**src/rtl/enc_pkg.sv**
```systemverilog
// Shared encoder/decoder package: default vector width, index-width derivation
// and the sequential encoder state type.
package enc_pkg;

  localparam int WIDTH_DEFAULT = 8;

  function automatic int idx_w(input int width);
    return $clog2(width);
  endfunction

  localparam int IDX_W_DEFAULT = idx_w(WIDTH_DEFAULT);

  typedef enum logic [0:0] {
    IDLE = 1'b0,
    EMIT = 1'b1
  } enc_state_e;

endpackage

```
**src/rtl/seq_priority_encoder_if.sv**
```systemverilog
// Request-in / index-out handshake bundle for seq_priority_encoder.
interface seq_priority_encoder_if
  import enc_pkg::*;
#(
  parameter int WIDTH = WIDTH_DEFAULT
);
  localparam int IDX_W = idx_w(WIDTH);

  // Both channels use valid/ready: a transfer happens on a rising clock edge
  // where valid and ready are both high; the source holds valid and payload
  // stable until that edge, and ready may depend on nothing from the source.
  logic             in_valid;
  logic             in_ready;
  logic [WIDTH-1:0] data_in;

  logic             out_valid;
  logic             out_ready;
  logic [IDX_W-1:0] data_out;
  logic             out_last;

  // Environment side: produces vectors, consumes indices.
  modport master (
    output in_valid, data_in, out_ready,
    input  in_ready, out_valid, data_out, out_last
  );

  // Encoder side.
  modport slave (
    input  in_valid, data_in, out_ready,
    output in_ready, out_valid, data_out, out_last
  );

endinterface

```
**src/rtl/prio_find.sv**
```systemverilog
// Combinational fixed-priority search over a request vector. Defining
// SEQ_PRIO_ENC_MSB_FIRST_EN selects the highest set bit; otherwise the lowest.
module prio_find
  import enc_pkg::*;
#(
  parameter int WIDTH = WIDTH_DEFAULT,
  localparam int IDX_W = idx_w(WIDTH)
) (
  input  logic [WIDTH-1:0] vector,
  output logic [IDX_W-1:0] idx,
  output logic             one_left
);

  always_comb begin
    idx = '0;
`ifdef SEQ_PRIO_ENC_MSB_FIRST_EN
    // Ascending scan: the last hit is the highest set bit.
    for (int i = 0; i < WIDTH; i++) begin
      if (vector[i]) idx = IDX_W'(i);
    end
`else
    // Descending scan: the last hit is the lowest set bit.
    for (int i = WIDTH - 1; i >= 0; i--) begin
      if (vector[i]) idx = IDX_W'(i);
    end
`endif
  end

  // Exactly one bit set: non-zero and clearing the lowest bit leaves nothing.
  assign one_left = (vector != '0) && ((vector & (vector - WIDTH'(1))) == '0);

endmodule

```
**src/rtl/seq_priority_encoder.sv**
```systemverilog
// Sequential priority encoder: accepts a multi-hot vector and emits one index
// per output handshake. Order set by SEQ_PRIO_ENC_MSB_FIRST_EN (default LSB-first).
module seq_priority_encoder
  import enc_pkg::*;
#(
  parameter int WIDTH = WIDTH_DEFAULT,
  localparam int IDX_W = idx_w(WIDTH)
) (
  input  logic                  clk,
  input  logic                  rst_n,
  seq_priority_encoder_if.slave bus,
  output logic                  busy,
  output enc_state_e            state_dbg
);

  enc_state_e       state, state_nxt;
  logic [WIDTH-1:0] pending, pending_nxt;
  logic [IDX_W-1:0] find_idx;
  logic             one_left;
  logic [WIDTH-1:0] sel_mask;

  logic             in_ready_c;
  logic             out_valid_c;
  logic [IDX_W-1:0] data_out_c;
  logic             out_last_c;

  prio_find #(.WIDTH(WIDTH)) u_prio_find (
    .vector   (pending),
    .idx      (find_idx),
    .one_left (one_left)
  );

  assign sel_mask = {{(WIDTH-1){1'b0}}, 1'b1} << find_idx;

  always_ff @(posedge clk or negedge rst_n) begin
    if (!rst_n) begin
      state   <= IDLE;
      pending <= '0;
    end else begin
      state   <= state_nxt;
      pending <= pending_nxt;
    end
  end

  // Outputs depend only on state and pending, so no input reaches an output
  // combinationally; the last handshake returns to IDLE before a new accept.
  always_comb begin
    state_nxt   = state;
    pending_nxt = pending;
    in_ready_c  = 1'b0;
    out_valid_c = 1'b0;
    data_out_c  = '0;
    out_last_c  = 1'b0;
    busy        = 1'b0;
    unique case (state)
      IDLE: begin
        in_ready_c = 1'b1;
        if (bus.in_valid) begin
          pending_nxt = bus.data_in;
          if (bus.data_in != '0) state_nxt = EMIT;
        end
      end
      EMIT: begin
        busy        = 1'b1;
        out_valid_c = 1'b1;
        data_out_c  = find_idx;
        out_last_c  = one_left;
        if (bus.out_ready) begin
          pending_nxt = pending & ~sel_mask;
          if (one_left) state_nxt = IDLE;
        end
      end
      default: begin
        state_nxt   = IDLE;
        pending_nxt = '0;
      end
    endcase
  end

  assign bus.in_ready  = in_ready_c;
  assign bus.out_valid = out_valid_c;
  assign bus.data_out  = data_out_c;
  assign bus.out_last  = out_last_c;
  assign state_dbg     = state;

  // Stalled output must not change, and EMIT never runs on an empty vector.
  a_hold_stable: assert property (@(posedge clk) disable iff (!rst_n)
    (out_valid_c && !bus.out_ready) |=> (out_valid_c && $stable(data_out_c) && $stable(out_last_c)));

  a_emit_nonzero: assert property (@(posedge clk) disable iff (!rst_n)
    (state == EMIT) |-> (pending != '0));

endmodule

```
**src/flat_wrapper.sv**
```systemverilog
// flat-port wrapper written by rule: the top's interface ports become plain ports
module seq_priority_encoder_flat import enc_pkg::*;
#(
  parameter int WIDTH = WIDTH_DEFAULT,
  localparam int IDX_W = idx_w(WIDTH)
)
  (clk, rst_n, busy, state_dbg, bus_in_valid, bus_data_in, bus_out_ready, bus_in_ready, bus_out_valid, bus_data_out, bus_out_last);
  seq_priority_encoder_if #(.WIDTH(WIDTH)) bus_i ();
  input  logic clk;
  input  logic rst_n;
  output logic busy;
  output enc_state_e state_dbg;
  input wire logic [$bits(bus_i.in_valid)-1:0] bus_in_valid;
  input wire logic [$bits(bus_i.data_in)-1:0] bus_data_in;
  input wire logic [$bits(bus_i.out_ready)-1:0] bus_out_ready;
  output wire logic [$bits(bus_i.in_ready)-1:0] bus_in_ready;
  output wire logic [$bits(bus_i.out_valid)-1:0] bus_out_valid;
  output wire logic [$bits(bus_i.data_out)-1:0] bus_data_out;
  output wire logic [$bits(bus_i.out_last)-1:0] bus_out_last;
  assign bus_i.in_valid = bus_in_valid;
  assign bus_i.data_in = bus_data_in;
  assign bus_i.out_ready = bus_out_ready;
  assign bus_in_ready = bus_i.in_ready;
  assign bus_out_valid = bus_i.out_valid;
  assign bus_data_out = bus_i.data_out;
  assign bus_out_last = bus_i.out_last;
  seq_priority_encoder #(.WIDTH(WIDTH)) u_core (.clk(clk), .rst_n(rst_n), .bus(bus_i), .busy(busy), .state_dbg(state_dbg));
endmodule
```
**config.mk**
```make
export PLATFORM = ihp-sg13g2
export DESIGN_NAME = seq_priority_encoder_flat
export DESIGN_NICKNAME = d
export VERILOG_FILES = /design/src/rtl/enc_pkg.sv /design/src/rtl/seq_priority_encoder_if.sv /design/src/rtl/prio_find.sv /design/src/rtl/seq_priority_encoder.sv /design/src/flat_wrapper.sv
export SDC_FILE = /design/constraint.sdc
export NUM_CORES = 1
export LEC_CHECK = 0
export ABC_CLOCK_PERIOD_IN_PS = 1530
export BUFFER_PORTS_ARGS = -buffer_cell sg13g2_buf_2
export CAP_MARGIN = 10
export CORE_AREA = 20 20 83 86
export CTS_CLUSTER_DIAMETER = 40
export DETAILED_ROUTE_END_ITERATION = 7
export DIE_AREA = 0 0 103 106
export SLEW_MARGIN = 20
export SYNTH_ARGS = -nofsm -noshare
export SYNTH_HDL_FRONTEND = slang
export SYNTH_HIERARCHICAL = 1
export SYNTH_SLANG_ARGS = --single-unit
```
**constraint.sdc**
```tcl
create_clock -name clk -period 1.53 [get_ports clk]
set_clock_uncertainty 0.15 [all_clocks]
set_input_delay 0.459 -clock clk [delete_from_list [all_inputs] [get_ports clk]]
set_output_delay 0.459 -clock clk [all_outputs]
set_load 0.01 [all_outputs]
```
==> metrics.md, run 1 <==
| Metric | Value |
|---|---|
| Outcome | finished with violations |
| Failing checks | setup timing |
| Initial Util | 30.58% |
| Reg-to-Reg End | u_core/state_dbg |
| Area Overhead vs Synth | 32.55% |
| PwrDens | 946.8 mW/mm^2 |
| Die Span X | 103 um |
| Hold Path End | u_core/pending[6] |
| Max frequency | 539.6 MHz |
| Max-fanout violation count | 0 |
| Synthesis-stage register bit count | 9 |
| Max IR drop VDD | 6.856 mV |
| Critical Path End Type | primary output |
| Hold path start | u_core/pending[6] |
| Tap Cells | 0 |
| Fin crit share | 121.1% |
| Area of the multi-input gates | 664.1 um^2 |
| CTS Buf Count | 3 |
| Sum Neg Setup Slack | -456.7 ps |
| Fill cell count | 248 |
| Metal3 WL post-DR | 1.012 mm |
| IO Port Bufs | 19 |
| Final total power | 1.448 mW |
| CTS Buffer Depth | 2 |
| RSZ-0062 raised after global routing | true |
| Worst Hold Class | reg2reg |
| Distinct cells, synth | 22 |
| Setup ws final | -323.4 ps |
| Fin. Hold Viols | 0 |
| Slew Limit Fails | 0 |
| Hold WS | 236.5 ps |
| Htree depth | 1 |
| DRT Metal2 WL | 1.672 mm |
| Post-CTS Hold Buffers | 0 |
| Leakage power | 147.4 nW |
| Post-layout util | 40.53% |
| IO Pins | 20 |
| Root buffer cell | buf_2 |
| Worst slew margin | 90.59% |
| Detail Placement HPWL | 2.258 mm |
| Largest net degree at the start of global routing | 9 |
| Setup crit start kind | flop |
| CP Class | reg2out |
| Min Tclk post-route | 1853 ps |
| Slew @ Worst Pin | 235.9 ps |
| Vias in the first global route | 671 |
| Clock latency on the worst-skew pair | 160 ps |
| WP data arrival | 1240 ps |
| Core area | 0.003774 mm^2 |
| Register area share after synthesis | 38.22% |
| R2r startpoint | u_core/pending[5] |
| Uppermost layer routed | Metal4 |
| Pre-CTS setup slack | -77.53 ps |
| Sequential cell area | 446.3 um^2 |
| Total track usage | 3.641% |
| Post-Syn Area | 0.001154 mm^2 |
| DR iter-0 viols | 70 |
| Gate Count Post-Synth | 87 |
| Syn_nets | 99 |
| Post-route DRC | 0 |
| Final Instance Area | 0.001530 mm^2 |
| Inserted Diodes | 0 |
| Critical path fanouts, max | 4 |
| # rows | 16 |
| First-pass GRT wire length | 4.262 mm |
| Mean number of vias per cell | 5.944 |
| Sink Count | 9 |
| Yosys warns | 5 |
| Placed cell area | 0.001392 mm^2 |
| DRT Pass-1 Iters | 4 |
| CTS tree | done |
| Metal4 wire len | 207 um |
| Fraction of layout cells with a size suffix above 1 | 30.40% |
| Wire per inst | 23.14 um |
| Max_cap viols | 0 |
| Initial antenna violation count | 0 |
| Gpl congestion | 0.5265 |
| Total gr overflow | 0 |
| # setup viols final | 3 |
| Nets | 138 |
| Syn Area/Cell | 13.26 um^2 |
| Hold depth | 3 |
| Chip height | 106 um |
| Setup slack, reg-to-reg | 130 ps |
| Vias | 743 |
| Worst reg2reg path depth | 7 |
| DRT antenna net count | 0 |
| Clock-pin slew on the worst setup and hold paths | 60 ps |
| DIE AREA | 0.01092 mm^2 |
| Post-detailed-routing wire length | 2.892 mm |
| Final cell count without fillers | 125 |
| CP required | 920 ps |
| Placed Cells | 117 |
-- worst max-delay path, stage by stage (launching register included) --
cell      delay (ps)
dfrbpq_2         190
or3_1            200
nor4_2           140
a22oi_1          120
a221oi_1         220
and2_1           140
buf_2             80
-- how the worst max path moves through the flow --
| stage | cells past startpoint | to | start | slack [ps] |
|---|---|---|---|---|
| after global routing | 6 | bus_out_last | u_core/pending[5] | -410 |
| after detailed placement | 6 | bus_out_last | u_core/pending[6] | -80 |
| after CTS | 6 | bus_out_last | u_core/pending[6] | -270 |
| after floorplan | 5 | bus_out_last | u_core/pending[7] | 70 |
| after global placement | 6 | bus_out_last | u_core/pending[6] | -20 |
| final | 6 | bus_out_last | u_core/pending[5] | -320 |
-- final cells by class --
class / instances / share of cell area (%)
sequential: 9 / 29.18
clock buffer: 3 / 1.779
timing repair buffer: 38 / 22.78
clock inverter: 1 / 0.3559
inverter: 7 / 2.491
multi-input combinational: 67 / 43.42
-- cells by family (layout without fill, tap and decap cells) --
family / Yosys count / after routing / synth area share, %
xor gates and xnor gates: 1 / 1 / 1.258
and+or+nand+nor: 44 / 44 / 34.60
AOI/OAI and AO/OA: 22 / 22 / 18.85
buffers and inverters: 11 / 49 / 7.077
DFF: 9 / 9 / 38.22
-- flip-flops by register name, summed over array words and instances, names as in the netlist --
| register | cells |
|---|---|
| u_core/pending | 8 |
| u_core/state_dbg | 1 |
-- cell usage in the layout, fill, tap and decap left out, types with 3 or more instances in the layout --
cell type  netlist  routed
dfrbpq_2         0       3
buf_1            2      14
nand2_1         14      14
a21oi_1          7       4
dfrbpq_1         9       6
and2_1           7       7
a22oi_1          7       7
a21oi_2          0       3
nor2_1           5       4
nor2b_1          4       4
nand2b_1         3       3
inv_1            7       8
buf_2            0      25
o21ai_1          7       7
-- routing by layer --
metal   GRT usage (%)  vias up
Metal3          4.213       30
Metal2          11.49      331
Metal1              -      382
Metal4              0        0
Metal5              0        -
-- cell usage after synthesis --
cell      instances  area [um^2]
a22oi_1           7        75.94
nor4_2            1        21.77
and2_1            7        63.50
and3_1            1        12.70
a21oi_1           7        63.50
o21ai_1           7        63.50
or2_1             2        18.14
nand2b_1          3        27.22
a221oi_1          1        14.52
nand2_1          14        101.6
nor2b_1           4        36.29
or3_1             1        12.70
nor4_1            3        32.66
buf_4             2        29.03
nor2_1            5        36.29
inv_1             7        38.10
nand3b_1          1        12.70
xor2_1            1        14.52
dfrbpq_1          9        440.9
buf_1             2        14.52
nor3_1            1        9.072
nand2b_2          1        14.52
-- power by group --
group	internal, mW	switching (mW)
clock network	0.0409	0.0496
registers	0.465	0.0493
logic	0.407	0.436
total	0.913	0.535
-- timing repair --
item	CTS	global route
setup buffers	1	3
pin swaps	4	7
endpoints found under the setup margin	4	4
resized for setup	3	13
(Power assumes the default switching activity.)
==> inputs of run 2 (changes only) <==
--- a/config.mk
+++ b/config.mk
@@ -5,13 +5,15 @@
 export SDC_FILE = /design/constraint.sdc
 export NUM_CORES = 1
 export LEC_CHECK = 0
-export ABC_CLOCK_PERIOD_IN_PS = 1530
+export ABC_CLOCK_PERIOD_IN_PS = 2100
 export BUFFER_PORTS_ARGS = -buffer_cell sg13g2_buf_2
 export CAP_MARGIN = 10
 export CORE_AREA = 20 20 83 86
 export CTS_CLUSTER_DIAMETER = 40
 export DETAILED_ROUTE_END_ITERATION = 7
 export DIE_AREA = 0 0 103 106
+export PLACE_DENSITY = 0.57
+export RECOVER_POWER = 25
 export SLEW_MARGIN = 20
 export SYNTH_ARGS = -nofsm -noshare
 export SYNTH_HDL_FRONTEND = slang
==> constraint.sdc (replaced) <==
create_clock -name clk -period 2.1 [get_ports clk]
set_clock_uncertainty 0.15 [all_clocks]
set_input_delay 0.63 -clock clk [delete_from_list [all_inputs] [get_ports clk]]
set_output_delay 0.63 -clock clk [all_outputs]
set_load 0.01 [all_outputs]
==> metrics.md, run 2 (synthesis results as in run 1) <==
| Metric | Value |
|---|---|
| CP required | 1320 ps |
| Reg-to-Reg End | u_core/pending[0] |
| R2r startpoint | u_core/pending[6] |
| Vias | 665 |
| Sink Count | 9 |
| IO Port Bufs | 19 |
| Post-route DRC | 0 |
| Placed cell area | 0.001305 mm^2 |
| Max FFs per register | 8 |
| Slew @ Worst Pin | 269.0 ps |
| Chip height | 106 um |
| Area Overhead vs Synth | 19.18% |
| Crit-path cells | or3_1, nor4_2, a22oi_1, a221oi_1, and2_1, buf_2 |
| Most frequent cells in the layout | 21 x buf_2, 14 x nand2_1, 8 x inv_1, 8 x buf_1 |
| Final total power | 925.6 uW |
| Mean number of vias per cell | 5.885 |
| Critical path fanouts, max | 4 |
| Hold path start | u_core/pending[5] |
| Initial antenna violation count | 0 |
| Vias in the first global route | 682 |
| Htree depth | 1 |
| CTS Buffer Depth | 2 |
| Final Instance Area | 0.001375 mm^2 |
| Largest net degree at the start of global routing | 9 |
| Clock latency on the worst-skew pair | 150 ps |
| Die Span X | 103 um |
| Fill cell count | 253 |
| Hold Path End | u_core/pending[5] |
| Setup slack, reg-to-reg | 770 ps |
| Hold depth | 2 |
| Tap Cells | 0 |
| Clock-pin slew on the worst setup and hold paths | 50 ps |
| CP peak stage delay | 220 ps |
| Worst Hold Class | reg2reg |
| Max-fanout violation count | 0 |
| Fin crit share | 95.33% |
| # setup viols final | 0 |
| Root buffer cell | buf_2 |
| DR iter-0 viols | 25 |
| Reg with most FFs | u_core/pending |
| Outcome | finished clean |
| CP Class | reg2out |
| Detail Placement HPWL | 2.084 mm |
| Leakage power | 155.5 nW |
| Slew Limit Fails | 0 |
| Fraction of layout cells with a size suffix above 1 | 24.78% |
| Nets | 126 |
| PwrDens | 673.0 mW/mm^2 |
| DRT antenna net count | 0 |
| Max frequency | 499.5 MHz |
| Post-detailed-routing wire length | 2.478 mm |
| Total gr overflow | 0 |
| Core area | 0.003774 mm^2 |
| DRT Metal2 WL | 1.256 mm |
| Total track usage | 3.381% |
| Gpl congestion | 0.5512 |
| Worst reg2reg path depth | 8 |
| DRT Pass-1 Iters | 4 |
| Commonest non-fill, non-tap cell in the layout | buf_2 |
| First-pass GRT wire length | 4.017 mm |
| CTS Buf Count | 3 |
| Max_cap viols | 0 |
| WP data arrival | 1220 ps |
| CTS tree | done |
| Worst slew margin | 89.27% |
| Min Tclk post-route | 2002 ps |
| Fin. Hold Viols | 0 |
| RSZ-0062 raised after global routing | true |
| Initial Util | 30.58% |
| IO Pins | 20 |
| Wire per inst | 21.93 um |
| Max IR drop VDD | 3.289 mV |
| DIE AREA | 0.01092 mm^2 |
| Setup crit start kind | flop |
| Hold WS | 159.3 ps |
| Critical Path End Type | primary output |
| # rows | 16 |
| Slowest CP cell | a221oi_1 |
| Metal4 wire len | 18 um |
| Inserted Diodes | 0 |
| Metal3 WL post-DR | 1.202 mm |
[run 2: cell types whose count changed in the layout (fill, tap and decap cells not counted)]
cell / before / now
buf_8: 2 / 0
a21oi_2: 3 / 0
nor4_1: 2 / 3
buf_2: 25 / 21
a21oi_1: 4 / 7
buf_1: 14 / 8
nor4_2: 2 / 1
[run 2: final cells by class]
type / count / area, um^2 / share of cell area [%]
clock buffer: 3 / 27.22 / 1.979
multi-input combinational: 67 / 636.9 / 46.31
inverter: 7 / 38.10 / 2.770
timing repair buffer: 26 / 221.4 / 16.09
sequential: 9 / 446.3 / 32.45
clock inverter: 1 / 5.443 / 0.3958
[run 2: per-layer routing]
layer | vias to the layer above | track usage, % | part of all wire, %
Metal1 | 355 | - | -
Metal2 | 304 | 8.920 | 51
Metal3 | 6 | 5.168 | 49
Metal4 | 0 | 0 | 0.73
Metal5 | - | 0 | 0
[run 2: worst max path at each step]
stage / depth (start not counted) / slack, ps / start / to
after CTS: 6 / 60 / u_core/pending[7] / bus_out_last
after floorplan: 5 / 470 / u_core/pending[7] / bus_out_last
final: 6 / 100 / u_core/pending[6] / bus_out_last
after detailed placement: 6 / 240 / u_core/pending[7] / bus_out_last
after global routing: 6 / -7 / u_core/pending[6] / bus_out_last
after global placement: 6 / 320 / u_core/pending[6] / bus_out_last
[run 2: worst max-delay path, delay by kind of cell, from the launching register on]
| family | cells | cell delay, ps |
|---|---|---|
| AND/OR/NAND/NOR | 3 | 480 |
| AO/OA/AOI/OAI | 2 | 320 |
| buffers and inverters | 1 | 80 |
| flip-flops | 1 | 200 |
[run 2: what timing repair did]
action,in CTS,in global routing
hold buffers,0,0
gates resized for setup,0,5
setup endpoints to repair,0,1
setup buffers,0,4
[run 2: per-stage QoR]
stage	setup slack [ps]	std cells	setup TNS, ps	util (%)
floorplan	469.7	87	0	-
global placement	318.6	105	0	34.57
detailed placement	242.4	105	0	34.57
CTS	61.28	109	0	35.43
global route	-6.813	113	-6.813	36.44
finish	98.15	113	0	36.44
[run 2: power by group]
| group | switching [mW] | internal (mW) | total, mW |
|---|---|---|---|
| Sequential | 0.0537 | 0.340 | 0.393 |
| Clock | 0.0358 | 0.0298 | 0.0658 |
| Combinational | 0.249 | 0.217 | 0.467 |
==> inputs of run 3 (changes only) <==
--- a/config.mk
+++ b/config.mk
@@ -12,10 +12,10 @@
 export CTS_CLUSTER_DIAMETER = 40
 export DETAILED_ROUTE_END_ITERATION = 7
 export DIE_AREA = 0 0 103 106
-export PLACE_DENSITY = 0.57
+export HOLD_SLACK_MARGIN = 0.05
+export PLACE_DENSITY = 0.58
 export RECOVER_POWER = 25
 export SLEW_MARGIN = 20
 export SYNTH_ARGS = -nofsm -noshare
 export SYNTH_HDL_FRONTEND = slang
-export SYNTH_HIERARCHICAL = 1
 export SYNTH_SLANG_ARGS = --single-unit
==> metrics.md, run 3 <==
| Metric | Value |
|---|---|
| Outcome | finished clean |
| Yosys warns | 1 |
| Most used DFF post-synth | dfrbpq_1 |
| Vias in the first global route | 678 |
| Total track usage | 3.410% |
| Worst reg2reg path depth | 6 |
| First-pass GRT wire length | 3.967 mm |
| CP Class | reg2out |
| Metal3 usage in global routing | 5.398% |
| Reg-to-Reg End | u_core.state_dbg |
| Post-route DRC | 0 |
| Cell taking the most area after synthesis | dfrbpq_1 |
| CTS tree | done |
| Syn Area/Cell | 13.80 um^2 |
| Max-fanout violation count | 0 |
| Post-detailed-routing wire length | 2.512 mm |
| Hold path start | u_core.pending[5] |
| Internal power | 537.1 uW |
| Sw frac | 35.79% |
| Post-layout util | 35.96% |
| Vias | 657 |
| RSZ-0062 raised after global routing | false |
| Core area | 0.003774 mm^2 |
| Critical path fanouts, max | 5 |
| CP peak stage delay | 230 ps |
| Largest net degree at the start of global routing | 9 |
| Max IR drop VDD | 2.684 mV |
| CP most frequent cell | and2_1 |
| Max FFs per register | 8 |
| Final total power | 836.8 uW |
| Tap Cells | 0 |
| Fin crit share | 90.02% |
| R2r startpoint | u_core.pending[2] |
| Fraction of layout cells with a size suffix above 1 | 23.85% |
| Distinct cells, synth | 23 |
| Gpl congestion | 0.5247 |
| Setup slack, reg-to-reg | 950 ps |
| GRT Metal4 Usage | 0% |
| Min Tclk post-route | 1890 ps |
| Post-Syn Area | 0.001187 mm^2 |
| Synth cell count leaders | 9 x dfrbpq_1, 9 x o21ai_1, 8 x a21oi_1, 8 x nand2_1, 7 x inv_1 |
| Fin. Hold Viols | 0 |
| DRT Pass-1 Iters | 4 |
| Sum Neg Setup Slack | 0 ps |
| Slowest CP cell | dfrbpq_1 |
| Most frequent cells in the layout | 21 x buf_2, 9 x o21ai_1, 9 x dfrbpq_1 |
| CTS Buf Count | 3 |
| Chip height | 106 um |
| Sequential Power Share | 43.1% |
| Most Used Layer, Global Route | Metal2 |
| Clock-pin slew on the worst setup and hold paths | 60 ps |
| Setup Fix Bufs, Post-CTS | 0 |
| Crit-path cells | buf_1, nor2_1, and2_1, o21ai_1, nand4_1, and2_1, buf_2 |
| Clock share of power | 8.1% |
| Reg with most FFs | u_core.pending |
| # setup viols final | 0 |
| Total gr overflow | 0 |
| Wire per inst | 23.05 um |
| Setup ws final | 209.5 ps |
| Syn_nets | 98 |
| Clock latency on the worst-skew pair | 160 ps |
| Pre-CTS setup slack | 394.5 ps |
| IO Port Bufs | 19 |
| Max frequency | 529.0 MHz |
| IO Pins | 20 |
| Slew Limit Fails | 0 |
| Top cells by area, synth | dfrbpq_1 37%, o21ai_1 6.9%, a21oi_1 6.1%, nand2_1 4.9%, nor4_1 4.6% |
| Sink Count | 9 |
| Setup crit start kind | flop |
| Critical path buffers and inverters | 2 |
| P_sw | 299.5 uW |
| Initial antenna violation count | 0 |
| Synthesis-stage register bit count | 9 |
| Slew @ Worst Pin | 244.2 ps |
| Hold depth | 2 |
| CTS resizes | 0 |
| Synth top area share | 37.16% |
| Area Overhead vs Synth | 14.37% |
| Initial Util | 31.44% |
| Max_cap viols | 0 |
| Critical Path End Type | primary output |
| Metal2 usage | 8.736% |
| Detail Placement HPWL | 2.088 mm |
| Leakage power | 151.6 nW |
| Nets | 122 |
| DRT antenna net count | 0 |
| Fill cell count | 271 |
| Worst slew margin | 90.26% |
| Register area share after synthesis | 37.16% |
| Gate power share | 48.8% |
| DIE AREA | 0.01092 mm^2 |
| Gate Count Post-Synth | 86 |
| # rows | 16 |
| Root buffer cell | buf_2 |
| Die Span X | 103 um |
| Htree depth | 1 |
| Mean number of vias per cell | 6.028 |
| CTS Buffer Depth | 2 |
| PwrDens | 616.6 mW/mm^2 |
| DR iter-0 viols | 47 |
| Commonest non-fill, non-tap cell in the layout | buf_2 |
| Inserted Diodes | 0 |
| WP data arrival | 1110 ps |
| CP required | 1320 ps |
| Hold WS | 200.4 ps |
| Worst Hold Class | reg2reg |
| Critical path's top delay family | simple AND/OR/NAND/NOR gates |
| Post-CTS Hold Buffers | 0 |
| Hold Path End | u_core.pending[5] |
==> run 3: cell types whose count changed after synthesis, sizes merged, moves of 2 or more <==
cell   before  now
nand2      14    8
a21o        0    3
and2        7    4
nand4       0    3
a22oi       7    5
nor4        4    6
o21ai       7    9
==> run 3: per-stage QoR <==
stage | instances | instance area, um^2
2_1_floorplan | 86 | 1187
3_3_place_gp | 105 | 1326
3_5_place_dp | 105 | 1326
4_1_cts | 109 | 1359
5_1_grt | 109 | 1357
6_report | 109 | 1357
==> run 3: layer usage <==
| layer | routed length (um) | up-vias | part of all wire, % |
|---|---|---|---|
| Metal5 | 7 | - | 0.28 |
| Metal4 | 79 | 2 | 3.1 |
| Metal3 | 1148 | 16 | 46 |
| Metal2 | 1277 | 289 | 51 |
| Metal1 | - | 350 | - |
==> run 3: power by group through the flow <==
stage / clock network [mW] / logic (mW) / registers, mW
after detailed placement: 0 / 0.415 / 0.365
after global placement: 0 / 0.414 / 0.364
after global routing: 0.0791 / 0.461 / 0.368
final: 0.0675 / 0.409 / 0.361
after floorplan: 0 / 0.303 / 0.352
after CTS: 0.0695 / 0.418 / 0.361
==> run 3: logic make-up (layout without fill, tap and decap cells) <==
| logic type | Yosys count | count (layout) | synth area share, % |
|---|---|---|---|
| and+or+nand+nor | 38 | 38 | 30.28 |
| AOI/OAI and AO/OA | 25 | 25 | 20.78 |
| buffers and inverters | 12 | 35 | 9.023 |
| DFF | 9 | 9 | 37.16 |
| xor gates and xnor gates | 1 | 1 | 1.223 |
| muxes | 1 | 1 | 1.529 |
==> run 3: final cells by class <==
cell class	count	area [um^2]	area share (%)
Multi-Input combinational cell	65	638.7	47.06
Sequential cell	9	440.9	32.49
Timing Repair Buffer	23	199.6	14.71
Inverter	8	45.36	3.342
Clock buffer	3	27.22	2.005
Clock inverter	1	5.443	0.4011
==> run 3: worst reg2reg max path, stage delays in order, from the launching register on <==
cell	delay, ps
dfrbpq_1	230
buf_1	140
nor2_1	80
and2_1	80
o21ai_1	40
nand4_1	180
a22oi_1	120
==> run 3: how the worst max path moves through the flow <==
stage                 startpoint         endpoint  depth (start not counted)
2_1_floorplan   u_core.state_dbg  bus_data_out[2]                          5
3_3_place_gp   u_core.pending[2]     bus_out_last                          7
3_5_place_dp   u_core.pending[2]     bus_out_last                          7
4_1_cts        u_core.pending[2]     bus_out_last                          7
5_1_grt        u_core.pending[2]     bus_out_last                          7
6_report       u_core.pending[2]     bus_out_last                          7
